--- src/rtl/goldschmidt_ctrl_if.sv ---
// Control bundle between the Goldschmidt sequencer and its user: the request side
// drives start/abort/iters, and the sequencer returns the datapath selects and status.
interface goldschmidt_ctrl_if #(
   parameter int ITER_W = 3
);
   logic              start;
   logic              abort;
   logic [ITER_W-1:0] iters;
   logic              kSelect;
   logic [1:0]        ndSelect;
   logic              nEnable;
   logic              dEnable;
   logic              busy;
   logic              done;

   modport master (
      output start, abort, iters,
      input  kSelect, ndSelect, nEnable, dEnable, busy, done
   );

   modport slave (
      input  start, abort, iters,
      output kSelect, ndSelect, nEnable, dEnable, busy, done
   );
endinterface

--- src/rtl/goldschmidt_ctrl.sv ---
// Moore sequencer for a Goldschmidt divider: one initial N/D scaling by IA, then
// `iters` refinement steps, each loading N before D because K is derived from D.
module goldschmidt_ctrl #(
   parameter int ITER_W = 3
) (
   input  logic              clk,
   input  logic              reset,
   goldschmidt_ctrl_if.slave ctrl
);
   typedef enum logic [2:0] {
      IDLE = 3'd0,
      N0   = 3'd1,
      D0   = 3'd2,
      NI   = 3'd3,
      DI   = 3'd4,
      DONE = 3'd5
   } state_t;

   localparam logic [ITER_W-1:0] CNT_ONE = ITER_W'(1);

   state_t            state_reg;
   state_t            state_next;
   logic [ITER_W-1:0] cnt_reg;
   logic [ITER_W-1:0] cnt_next;

   logic       k_sel;
   logic [1:0] nd_sel;
   logic       n_en;
   logic       d_en;
   logic       busy_int;
   logic       done_int;

   always_ff @(posedge clk) begin
      if (!reset) begin
         state_reg <= IDLE;
         cnt_reg   <= '0;
      end else begin
         state_reg <= state_next;
         cnt_reg   <= cnt_next;
      end
   end

   always_comb begin
      state_next = state_reg;
      cnt_next   = cnt_reg;
      case (state_reg)
         IDLE: begin
            if (ctrl.start) begin
               state_next = N0;
               cnt_next   = ctrl.iters;
            end
         end
         N0:   state_next = D0;
         D0:   state_next = (cnt_reg == '0) ? DONE : NI;
         NI:   state_next = DI;
         DI: begin
            // cnt is the number of refinement steps still owed, including this one
            cnt_next   = cnt_reg - CNT_ONE;
            state_next = (cnt_reg == CNT_ONE) ? DONE : NI;
         end
         DONE:    state_next = IDLE;
         default: state_next = IDLE;
      endcase

      if (ctrl.abort && busy_int) begin
         state_next = IDLE;
         cnt_next   = '0;
      end
   end

   always_comb begin
      k_sel    = 1'b0;
      nd_sel   = 2'b00;
      n_en     = 1'b0;
      d_en     = 1'b0;
      busy_int = 1'b0;
      done_int = 1'b0;
      case (state_reg)
         N0: begin
            nd_sel   = 2'b01;
            n_en     = 1'b1;
            busy_int = 1'b1;
         end
         D0: begin
            nd_sel   = 2'b00;
            d_en     = 1'b1;
            busy_int = 1'b1;
         end
         NI: begin
            k_sel    = 1'b1;
            nd_sel   = 2'b11;
            n_en     = 1'b1;
            busy_int = 1'b1;
         end
         DI: begin
            k_sel    = 1'b1;
            nd_sel   = 2'b10;
            d_en     = 1'b1;
            busy_int = 1'b1;
         end
         DONE:    done_int = 1'b1;
         default: ;
      endcase
   end

   assign ctrl.kSelect  = k_sel;
   assign ctrl.ndSelect = nd_sel;
   assign ctrl.nEnable  = n_en;
   assign ctrl.dEnable  = d_en;
   assign ctrl.busy     = busy_int;
   assign ctrl.done     = done_int;
endmodule

--- src/flat_wrapper.sv ---
// flat-port wrapper written by rule: the top's interface ports become plain ports
module goldschmidt_ctrl_flat 
#(
   parameter int ITER_W = 3
)
  (clk, reset, ctrl_start, ctrl_abort, ctrl_iters, ctrl_kSelect, ctrl_ndSelect, ctrl_nEnable, ctrl_dEnable, ctrl_busy, ctrl_done);
  goldschmidt_ctrl_if #(.ITER_W(ITER_W)) ctrl_i ();
  input  logic clk;
  input  logic reset;
  input wire logic [$bits(ctrl_i.start)-1:0] ctrl_start;
  input wire logic [$bits(ctrl_i.abort)-1:0] ctrl_abort;
  input wire logic [$bits(ctrl_i.iters)-1:0] ctrl_iters;
  output wire logic [$bits(ctrl_i.kSelect)-1:0] ctrl_kSelect;
  output wire logic [$bits(ctrl_i.ndSelect)-1:0] ctrl_ndSelect;
  output wire logic [$bits(ctrl_i.nEnable)-1:0] ctrl_nEnable;
  output wire logic [$bits(ctrl_i.dEnable)-1:0] ctrl_dEnable;
  output wire logic [$bits(ctrl_i.busy)-1:0] ctrl_busy;
  output wire logic [$bits(ctrl_i.done)-1:0] ctrl_done;
  assign ctrl_i.start = ctrl_start;
  assign ctrl_i.abort = ctrl_abort;
  assign ctrl_i.iters = ctrl_iters;
  assign ctrl_kSelect = ctrl_i.kSelect;
  assign ctrl_ndSelect = ctrl_i.ndSelect;
  assign ctrl_nEnable = ctrl_i.nEnable;
  assign ctrl_dEnable = ctrl_i.dEnable;
  assign ctrl_busy = ctrl_i.busy;
  assign ctrl_done = ctrl_i.done;
  goldschmidt_ctrl #(.ITER_W(ITER_W)) u_core (.clk(clk), .reset(reset), .ctrl(ctrl_i));
endmodule
--- config.mk ---
export PLATFORM = ihp-sg13g2
export DESIGN_NAME = goldschmidt_ctrl_flat
export DESIGN_NICKNAME = d
export VERILOG_FILES = /design/src/rtl/goldschmidt_ctrl_if.sv /design/src/rtl/goldschmidt_ctrl.sv /design/src/flat_wrapper.sv
export SDC_FILE = /design/constraint.sdc
export NUM_CORES = 1
export LEC_CHECK = 0
export BUFFER_PORTS_ARGS = -buffer_cell sg13g2_buf_2
export CAP_MARGIN = 0
export CORE_AREA = 18 18 81 84
export DETAILED_ROUTE_END_ITERATION = 16
export DIE_AREA = 0 0 99 102
export GPL_ROUTABILITY_DRIVEN = 0
export GPL_TIMING_DRIVEN = 1
export PLACE_DENSITY = 0.39
export SETUP_SLACK_MARGIN = 0.2
export SLEW_MARGIN = 30
export SYNTH_ARGS = -nofsm -noshare
export SYNTH_HDL_FRONTEND = slang
export SYNTH_SLANG_ARGS = --single-unit
export TNS_END_PERCENT = 1
--- constraint.sdc ---
create_clock -name clk -period 0.95 [get_ports clk]
set_input_delay 0.095 -clock clk [delete_from_list [all_inputs] [get_ports clk]]
set_output_delay 0.095 -clock clk [all_outputs]
set_load 0.02 [all_outputs]
# Word-level counts from Yosys, hierarchy flattened
# Index checks and enable logic that the tools add are counted.
totals:
  register_bits: 6
  latchBits: 0
  mem_bits_rw: 0
  rom_bits: 0
  out_inout_bits: 7
  wordCells: 33
  memories: 0
classes:
  addsub: 1
  mul: 0
  div: 0
  magnitude_cmp: 0
  eq_ne: 7
  shift: 0
  n_mux: 12
  bitwise: 1
  reduce_logical: 10
ops:
  columns: ["cell", "n"]
  rows:
  - ["3-bit case mux with 5 select lines", 1]
  - ["3-bit two-way mux", 4]
  - ["2-bit OR reduction", 4]
  - ["3-bit by 1-bit equality test with 1-bit output, second input constant", 2]
  - ["3-bit by 2-bit equality test with 1-bit output, second input constant", 2]
  - ["3-bit equality test, second input constant", 2]
  - ["3-bit zero test", 2]
  - ["2-bit case mux with 3 select lines", 1]
  - ["3-bit case mux with 2 select lines", 1]
  - ["1-bit two-way mux", 5]
  - ["4-bit OR reduction", 1]
  - ["3-bit by 1-bit subtractor with 3-bit output, second input constant", 1]
  - ["2-bit != test, second input constant", 1]
  - ["2-bit AND reduction", 1]
  - ["2-bit nonzero test", 1]
  - ["1-bit logical AND", 1]
  - ["1-bit NOT", 1]

# Longest topological paths before layout
# Gate-level depths: netlist of the first run.
depth:
  depth_word: 5
  depth_mapped: 5

# Worst setup path after synthesis of the first run
# Ideal clock, no wire load.
synth_timing:
  path_kind: "reg-to-output"
  startpoint: "register u_core.state_reg[2]"
  endpoint: "output port ctrl_ndSelect[1]"
  t_arrival_ns: 0.892
  required_time_ns: 0.855
  slack_ns: -0.037
  path_stages_with_launch: 6
  path_cell_list: "dfrbpq_1 > buf_2 > nor2b_1 > a21oi_1 > inv_1 > buf_1"
synth_between:
  elab_chain_len: 2
  word_cells_on_any_way: 4
  classes_between: "eq/ne (3); mux (1)"
synth_rtl:
  columns: ["element", "line_no", "source"]
  rows:
  - ["from (decl)", "goldschmidt_ctrl.sv:21", "state_t state_reg;"]
  - ["from (signal assigned)", "goldschmidt_ctrl.sv:38", "state_reg <= state_next;"]
  - ["3-bit equality test (tied with other cells)", "goldschmidt_ctrl.sv:78", "case (state_reg)"]
  - ["2-bit case mux with 3 select lines (*)", "goldschmidt_ctrl.sv:78", null]
  - ["to (decl)", "flat_wrapper.sv:14", "output wire logic [$bits(ctrl_i.ndSelect)-1:0] ctrl_ndSelect;"]
# Mark *: on every way between the ends. The rest lies on a longest branch, timed or not.

# Worst setup path after layout of the first run
layout_timing:
  startpoint: "register u_core.state_reg[2]"
  endpoint: "register u_core.cnt_reg[2]"
layout_between:
  elab_chain_len: 5
  word_cells_on_any_way: 13
  classes_between: "eq/ne (5); mux (2); reduce/logical (6)"
layout_rtl:
  columns: ["element", "line_no", "source"]
  rows:
  - ["3-bit by 1-bit equality test with 1-bit output (tied with other cells)", "goldschmidt_ctrl.sv:78", null]
  - ["4-bit OR reduction (no line)", null, null]
  - ["1-bit two-way mux", "goldschmidt_ctrl.sv:78", null]
  - ["1-bit logical AND", "goldschmidt_ctrl.sv:65", "if (ctrl.abort && busy_int) begin"]
  - ["2-bit OR reduction (no line)", null, null]
  - ["to (signal assigned)", "goldschmidt_ctrl.sv:39", "cnt_reg <= cnt_next;"]
  - ["to (decl)", "goldschmidt_ctrl.sv:23", "logic [ITER_W-1:0] cnt_reg;"]
# Parallel ways exist; a longest one is shown, timed or not.
# A chain may end at the register's enable or synchronous reset.

==> metrics.txt, run 1 <==
Worst Setup End Kind=flip-flop; TritonCTS Buffers=3; Cell Area, Placed=between 900 and 1000 sq um; r2r startpoint=u_core.state_reg[2]; Rel. slew slack=0.9421; cell area after synthesis=roughly 740 sq um; I/O Pins=14; WL Metal2=~960 um; total core area=4010 sq um; Routed Antenna Nets=0; xor-xnor portion of the synthesized cell area=0.03912; Max Cap Viol=0; worst reg2reg setup slack=between 0.09 and 0.1 ns; Hold WC Path Type=in -> reg; Cells after Synth=54; Initial Util=0.1851; TNS Setup=0 ns; r2r endpoint=u_core.cnt_reg[2]; DR vias=443; max-slew violations=0; DR vias/cell=just over 5; final setup fails=0; RSZ-0062 raised after global routing=true; max incr delay on CP=0.22 ns; design area=1139 sq um; share of layout cells above drive strength 1=0.3721; CP max-delay cell=dfrbpq_2; hold endpoint=u_core.cnt_reg[2]; NumNets Final=94; clock transition at the registers of the reported paths=roughly 0.050 ns; vias in the first global route=~440; Simple-Gate Fraction of Synth Area=0.2690; 1st-iter DRT viols=31; first-pass GRT wire length=between 2000 and 3000 um; Area growth syn-to-layout=53.54%; largest net degree at the start of global routing=9; CP top delay family=flip-flops; CTS tree=done; fill cell count=between 200 and 300; largest family of logic cells by synthesized area=simple AND/OR/NAND/NOR gates; Max FO, Critical Path=5; final core utilization=0.2842; PD cells=between 800 and 900 nW/um^2; Leak=184.3 nW; post-synthesis mux area share=0.02445; clk buf depth=2; type of origin of the critical path=flip-flop; Buffers on Ports=13; Well Taps=0; Inserted Diodes=0; Die Ht=about 100 um; FF-to-FF path depth=5; final hold viol count=0; Detailed Routing Iterations Pass 1=3; yosys warns=1; routed wl Metal3=between 700 and 800 um; Fmax=approximately 1200 MHz; CTS root buffer=buf_2; Worst-Skew Late Latency=0.16 ns; WS Path Type=reg -> reg; Tcrit/Tclk final=0.9026; post-synthesis compound-gate area fraction=0.1931; post-synthesis sequential area ratio=0.3961; Mean Syn Cell Area=roughly 14 sq um; crit path buf inv count=1; status=finished clean; residual DRC count=0; final WL=1727 um; number of synthesized register bits=6; Core Rows=17; WL per Instance=around 20 um; Die X=slightly below 100 um; HP Start=reset; critical path cell sequence=buf_1, nor2b_1, a21o_1, a21oi_1, nor3_2; clock skew=~0.015 ns; antenna violations before repair=0; die area=between 10,000 and 15,000 sq um; Slew @ Worst Pin=between 0.1 and 0.15 ns; GRT Residual Overflow=0; post-synthesis cell type count=25; Crit path arrival time=around 0.9 ns; clk sinks=6; # hold bufs at CTS=0; Hold Path Stages=4; Total Routing Usage GR=0.02597; maximum vdd ir drop=0.003625 V; WP data required=between 0.9 and 1 ns; H-Tree Depth=1; max-fanout violation count=0; routed wl Metal4=13 um; Tmin final=around 0.86 ns
repair_timing:
action,CTS,global route
gates resized for setup,12,3
endpoints found under the setup margin,13,13
pin swaps,3,2
setup buffers,9,1
synthesized netlist by cell type, drive strengths merged:
cell	number	area, sq um
or2	1	9.072
o21ai	3	27.22
xnor2	2	29.03
a221oi	1	14.52
a21o	2	27.22
tiehi	1	7.258
nor3	2	25.40
nor2	7	54.43
and2	1	9.072
and3	1	12.70
nand3	2	18.14
buf	3	23.59
inv	5	27.22
a22oi	1	10.85
nand2	2	14.52
nor2b	3	27.22
mux2	1	18.14
nor4	1	10.89
a21oi	7	63.50
dfrbpq	6	293.9
nand2b	2	18.14
worst reg2reg max path, stage delays in order, from the launching register on:
cell,delay (ns)
dfrbpq_2,0.22
buf_1,0.09
nor2b_1,0.12
a21o_1,0.11
a21oi_1,0.09
nor3_2,0.09
how the worst max path moves through the flow:
| stage | endpoint | slack (ns) | depth (start not counted) | from |
|---|---|---|---|---|
| global route | u_core.cnt_reg[2] | 0.02 | 5 | u_core.state_reg[2] |
| detailed placement | u_core.state_reg[2] | 0.11 | 4 | u_core.state_reg[1] |
| finish | u_core.cnt_reg[2] | 0.09 | 5 | u_core.state_reg[2] |
| global placement | u_core.state_reg[2] | 0.06 | 4 | u_core.state_reg[1] |
| CTS | ctrl_kSelect | 0.11 | 5 | u_core.state_reg[0] |
| floorplan | u_core.state_reg[0] | 0.08 | 4 | u_core.state_reg[0] |
power breakdown:
group          internal, W  switching [W]
clock network    0.0000740      0.0000684
logic             0.000194       0.000173
registers         0.000398      0.0000273
total             0.000666       0.000269
area by class of cell:
cell class	count	area (sq um)	share of cell area
clock buffers	4	34.47	0.03025
inverters	5	29.03	0.02548
multi-input cells	39	404.6	0.3551
flip-flops and latches	6	299.4	0.2627
tie cells	6	43.55	0.03822
repair buffers	26	328.4	0.2882
cells by family (layout without fill, tap and decap cells):
group / Yosys count / in the layout
AO/OA/AOI/OAI: 14 / 14
XOR/XNOR: 2 / 2
buffers and inverters: 8 / 35
flip-flops: 6 / 6
multiplexers: 1 / 1
other: 1 / 6
AND/OR/NAND/NOR: 22 / 22
metal layers:
metal,part of all wire,global-route usage
Metal3,0.44,0.04013
Metal5,0,0
Metal2,0.55,0.06629
Metal4,0.0075,0
cells in the final DEF (no fill, tap or decap), types with 3 or more instances in the layout:
cell type	netlist	layout
nor2_1	6	5
buf_1	2	9
a21oi_1	7	6
dfrbpq_2	0	3
inv_1	5	4
tiehi	1	6
buf_8	0	7
buf_2	1	13
o21ai_1	3	3
dfrbpq_1	6	3
per-stage QoR:
stage / power (W) / hold WS, ns / worst slack [ns] / cells
final: 0.0009350 / 0.1943 / 0.09254 / 86
after global routing: 0.0009943 / 0.1909 / 0.02415 / 86
after CTS: 0.0009219 / 0.1952 / 0.1104 / 85
after detailed placement: 0.0006868 / 0.3268 / 0.1055 / 72
after global placement: 0.0006958 / 0.3209 / 0.05782 / 72
after floorplan: 0.0006027 / 0.2673 / 0.08123 / 59
Power figures use the tool's default switching activity.
==> inputs of run 2 (changes only) <==
--- a/config.mk
+++ b/config.mk
@@ -7,12 +7,16 @@
 export LEC_CHECK = 0
 export BUFFER_PORTS_ARGS = -buffer_cell sg13g2_buf_2
 export CAP_MARGIN = 0
+export CELL_PAD_IN_SITES_DETAIL_PLACEMENT = 0
+export CELL_PAD_IN_SITES_GLOBAL_PLACEMENT = 1
 export CORE_AREA = 18 18 81 84
 export DETAILED_ROUTE_END_ITERATION = 16
 export DIE_AREA = 0 0 99 102
 export GPL_ROUTABILITY_DRIVEN = 0
 export GPL_TIMING_DRIVEN = 1
-export PLACE_DENSITY = 0.39
+export MAX_ROUTING_LAYER = Metal4
+export PLACE_DENSITY = 0.47
+export RECOVER_POWER = 100
 export SETUP_SLACK_MARGIN = 0.2
 export SLEW_MARGIN = 30
 export SYNTH_ARGS = -nofsm -noshare
==> metrics.txt, run 2 (same netlist as run 1, synthesis figures left out) <==
crit path buf inv count=3; # hold bufs at CTS=0; first-pass GRT wire length=2750 um; Finished Layout Cells=86; CP max-delay cell=dfrbpq_2; Worst Setup End Kind=output pin; WS Path Type=reg -> out; final hold viol count=0; r2r endpoint=u_core.cnt_reg[0]; CTS root buffer=buf_2; RSZ-0062 raised after global routing=true; die area=between 10,000 and 15,000 sq um; status=finished clean; Die Ht=between 100 and 150 um; Worst-Skew Late Latency=around 0.15 ns; Rel. slew slack=0.9356; maximum vdd ir drop=0.002148 V; DR vias=approximately 420; vias in the first global route=about 440; max incr delay on CP=about 0.2 ns; WL per Instance=between 15 and 20 um; H-Tree Depth=1; residual DRC count=0; hold endpoint=u_core.cnt_reg[1]; clock transition at the registers of the reported paths=~0.05 ns; FF-to-FF path depth=4; Max FO, Critical Path=5; clock skew=approximately 0.011 ns; PD cells=817.7 nW/um^2; TNS Setup=0 ns; Fmax=~1200 MHz; 1st-iter DRT viols=13; Die X=about 99 um; Initial Util=0.1851; DR vias/cell=approximately 4.8; I/O Pins=14; critical path cell sequence=buf_2, nor2b_2, buf_1, buf_1; CTS tree=done; Core Rows=17; antenna violations before repair=0; GRT Residual Overflow=0; final setup fails=0; NumNets Final=94; crit path from=u_core.state_reg[2]; Sequential cell area=299.4 sq um; share of layout cells above drive strength 1=0.2791; total core area=around 4000 sq um; CP dominant cell by count=buf_1; max-slew violations=0; Tmin final=around 0.84 ns; Tcrit/Tclk final=0.8792; largest net degree at the start of global routing=7; Max Cap Viol=0; type of origin of the critical path=flip-flop; Hold WC Path Type=in -> reg; Well Taps=0; Crit path arrival time=roughly 0.74 ns; Routed Antenna Nets=0; fill cell count=297; Detailed Routing Iterations Pass 1=2; WP data required=0.85 ns; Total Routing Usage GR=0.03542; CP top delay family=buffers and inverters; commonest cells after routing, fill and taps aside=buf_2 (14), buf_1 (14), nor2_1 (6), a21oi_1 (6), tiehi (6); Buffers on Ports=13; Hold Path Stages=4; final WL=between 1500 and 2000 um; Slew @ Worst Pin=about 0.16 ns; clk sinks=6; TritonCTS Buffers=3; Area growth syn-to-layout=40.83%; Leak=approximately 190 nW; Post-Place Cells=72; HP Start=ctrl_iters[1]; Post-DP HPWL=roughly 1300 um; clk buf depth=2; max-fanout violation count=0; Inserted Diodes=0; r2r startpoint=u_core.state_reg[2]; Multi-input gate area=397.4 sq um; worst reg2reg setup slack=0.13 ns
-- run 2: layout make-up --
| cell class | count | share of cell area |
|---|---|---|
| Timing Repair Buffer | 26 | 0.2309 |
| Clock buffer | 4 | 0.03299 |
| Sequential cell | 6 | 0.2865 |
| Inverter | 5 | 0.02778 |
| Multi-Input combinational cell | 39 | 0.3802 |
| Tie cell | 6 | 0.04167 |
-- run 2: metal layers --
layer / part of all wire / routed length, um / up-vias / track usage
Metal4: 0.0018 / 3 / 0 / 0
Metal2: 0.57 / 934 / 173 / 0.06488
Metal1: - / - / 242 / -
Metal3: 0.43 / 700 / 2 / 0.04013
Metal5: 0 / 0 / - / -
-- run 2: through the flow --
stage	hold slack, ns	cell area (sq um)	power [W]	setup WS, ns	util
after floorplan	0.2673	787.5	0.0006027	0.08123	-
after global placement	0.3292	903.6	0.0006888	0.04105	0.2253
after detailed placement	0.3256	903.6	0.0006848	0.04783	0.2253
after CTS	0.2060	1032	0.0008605	0.1086	0.2575
after global routing	0.2462	1045	0.0009098	0.05698	0.2606
final	0.2155	1045	0.0008546	0.1148	0.2606
-- run 2: worst max-delay path by stage --
stage                     cells after the start                  end
final                                         4         ctrl_nEnable
after global placement                        4  u_core.state_reg[2]
after CTS                                     5    u_core.cnt_reg[0]
after global routing                          4         ctrl_nEnable
after floorplan                               4  u_core.state_reg[0]
after detailed placement                      4  u_core.state_reg[2]
-- run 2: worst reg2reg max path: cells and delay by family (launching register included) --
family          cells  stage delay, ns
compound gates      1            0.16
simple gates        1            0.05
buf+inv             1            0.09
mux                 1            0.20
flops               1            0.20
-- run 2: power by group --
group / switching [W] / total (W) / internal, W
Sequential: 0.0000281 / 0.000427 / 0.000399
Clock: 0.0000593 / 0.000133 / 0.0000738
Combinational: 0.000160 / 0.000295 / 0.000135
-- run 2: timing repair --
action	in CTS	in global routing
pin swaps	2	3
endpoints found under the setup margin	13	13
endpoints found under the hold margin	0	0
gates cloned	0	0
gates resized for setup	7	2
setup buffers	7	3
==> inputs of run 3 (changes only) <==
--- a/config.mk
+++ b/config.mk
@@ -5,6 +5,7 @@
 export SDC_FILE = /design/constraint.sdc
 export NUM_CORES = 1
 export LEC_CHECK = 0
+export ABC_AREA = 1
 export BUFFER_PORTS_ARGS = -buffer_cell sg13g2_buf_2
 export CAP_MARGIN = 0
 export CELL_PAD_IN_SITES_DETAIL_PLACEMENT = 0
@@ -15,7 +16,7 @@
 export GPL_ROUTABILITY_DRIVEN = 0
 export GPL_TIMING_DRIVEN = 1
 export MAX_ROUTING_LAYER = Metal4
-export PLACE_DENSITY = 0.47
+export PLACE_DENSITY = 0.5
 export RECOVER_POWER = 100
 export SETUP_SLACK_MARGIN = 0.2
 export SLEW_MARGIN = 30
==> metrics.txt, run 3 <==
Metal2 GRT Util=0.07710; design area=1038 sq um; CTS tree=done; CTS root buffer=buf_2; DR vias=433; Yosys top cell area share=0.3716; worst reg2reg setup slack=0.1 ns; type of origin of the critical path=flip-flop; clock transition at the registers of the reported paths=roughly 0.050 ns; die area=10,100 sq um; final setup fails=0; clock skew=about 0.0048 ns; Leak=186.3 nW; status=finished clean; final WL=1643 um; Top FF cell, synth=dfrbpq_1; Tcrit/Tclk final=0.8948; critical path cell sequence=nor2_2, nand2_2, nand3_1, buf_1; Inserted Diodes=0; final hold viol count=0; Post-DP HPWL=1367 um; WP data required=0.85 ns; top cells by area, synth=dfrbpq_1 (37%), nor2_1 (16%), nand2_1 (12%); FF-to-FF path depth=6; clk sinks=6; Die Ht=around 100 um; commonest non-fill, non-tap cell in the layout=nor2_1; max-slew violations=0; r2r startpoint=u_core.state_reg[0]; I/O Pins=14; Detailed Routing Iterations Pass 1=2; Area growth syn-to-layout=31.19%; HP Start=reset; cell area after synthesis=a little under 800 sq um; Cells after Synth=a little under 70; Max Cap Viol=0; Worst Setup End Kind=output pin; RSZ-0062 raised after global routing=true; count leader, synth=nor2_1; grt Metal3 use=0.02899; Total Routing Usage GR=0.03485; Tmin final=0.8500 ns; hold endpoint=u_core.state_reg[2]; top cells by count, synth=nor2_1 (17), nand2_1 (13), dfrbpq_1 (6), nand3_1 (6), inv_1 (5); clk buf depth=2; Hold WC Path Type=in -> reg; Worst-Skew Late Latency=around 0.15 ns; H-Tree Depth=1; Buffers on Ports=13; Die X=about 99 um; WL per Instance=between 15 and 20 um; yosys warns=1; number of synthesized register bits=6; Well Taps=0; max incr delay on CP=0.21 ns; TritonCTS Buffers=3; Fmax=approximately 1200 MHz; post-synthesis sequential area ratio=0.3716; GRT busiest layer=Metal2; WS Path Type=reg -> out; maximum vdd ir drop=around 0.0045 V; largest net degree at the start of global routing=7; share of layout cells above drive strength 1=0.3158; Max FO, Critical Path=5; NumNets Final=between 100 and 150; Core Rows=17; CP top delay family=simple AND/OR/NAND/NOR gates; vias in the first global route=~450; first-pass GRT wire length=2678 um; DR vias/cell=~4.6; CP max-delay cell=dfrbpq_2; post-synthesis cell type count=15; Slew @ Worst Pin=0.1446 ns; 1st-iter DRT viols=16; total power=just over 0.0008 W; Rel. slew slack=0.9423; TNS Setup=0 ns; Crit path arrival time=0.76 ns; residual DRC count=0; r2r endpoint=u_core.state_reg[0]; Mean Syn Cell Area=11.63 sq um; Cell Area, Placed=roughly 950 sq um; Routed Antenna Nets=0; max-fanout violation count=0; Initial Util=0.1973; PD cells=779.6 nW/um^2; leading area contributor after synthesis=dfrbpq_1; Hold Path Stages=3; total core area=between 4000 and 5000 sq um; GRT Residual Overflow=0; commonest cells after routing, fill and taps aside=nor2_1 (15), buf_2 (13), nand2_1 (11), buf_1 (11); antenna violations before repair=0; Metal4 usage=0; crit path buf inv count=1
[run 3: cell types whose count changed after synthesis, moves of 3 or more]
cell     before  now
a21oi_1       7    3
nand2_1       2   13
nand3_1       2    6
nor2_1        6   17
nor2_2        1    4
nor3_1        1    4
[run 3: final cells by class]
| type | count | area, sq um |
|---|---|---|
| tie cells | 6 | 43.55 |
| fillers | 296 | 2972 |
| inverters | 8 | 56.25 |
| repair buffers | 20 | 163.3 |
| flip-flops and latches | 6 | 299.4 |
| multi-input cells | 51 | 440.9 |
| clock buffers | 4 | 34.47 |
[run 3: metrics by stage]
stage,cells,setup WS (ns),hold slack (ns),utilization
6_report,95,0.09997,0.1512,0.2588
5_1_grt,95,0.01564,0.1518,0.2588
4_1_cts,95,0.1030,0.1475,0.2597
3_5_place_dp,84,0.06358,0.3017,0.2362
3_3_place_gp,84,0.07998,0.2994,0.2362
2_1_floorplan,73,0.09295,0.2018,-
[run 3: what timing repair did]
action | 4_1_cts | 5_1_grt
gates resized for setup | 1 | 1
setup buffers | 7 | 0
pin swaps | 7 | 2
setup endpoints to repair | 13 | 13
hold buffers | 0 | 0
[run 3: where the power goes]
part | switching, W | total (W) | internal [W]
clock network | 0.0000643 | 0.000138 | 0.0000740
logic | 0.000163 | 0.000261 | 0.0000984
registers | 0.0000218 | 0.000410 | 0.000388
total | 0.000249 | 0.000809 | 0.000560
[run 3: routing by layer]
metal / wire length, um / part of all wire
Metal3: 527 / 0.32
Metal4: 18 / 0.011
Metal2: 1098 / 0.67
Metal5: 0 / 0
[run 3: worst max-delay path by stage]
| stage | from | to | depth (start not counted) |
|---|---|---|---|
| floorplan | u_core.state_reg[2] | u_core.cnt_reg[1] | 6 |
| global placement | u_core.state_reg[1] | u_core.cnt_reg[1] | 7 |
| detailed placement | u_core.state_reg[2] | u_core.cnt_reg[1] | 6 |
| CTS | u_core.state_reg[0] | u_core.cnt_reg[1] | 6 |
| global route | u_core.state_reg[0] | ctrl_ndSelect[1] | 4 |
| finish | u_core.state_reg[0] | ctrl_busy | 4 |
[run 3: worst reg2reg max path, delay by kind of cell, from the launching register on]
family           cells  stage delay (ns)
flip-flops           1             0.22
AND/OR/NAND/NOR      6             0.51
[run 3: cells by family after synthesis]
group           count (synthesis)  synth area share
simple gates                   47            0.4839
buf+inv                        10           0.08945
flops                           6            0.3716
compound gates                  4           0.04587
other cells                     1          0.009174
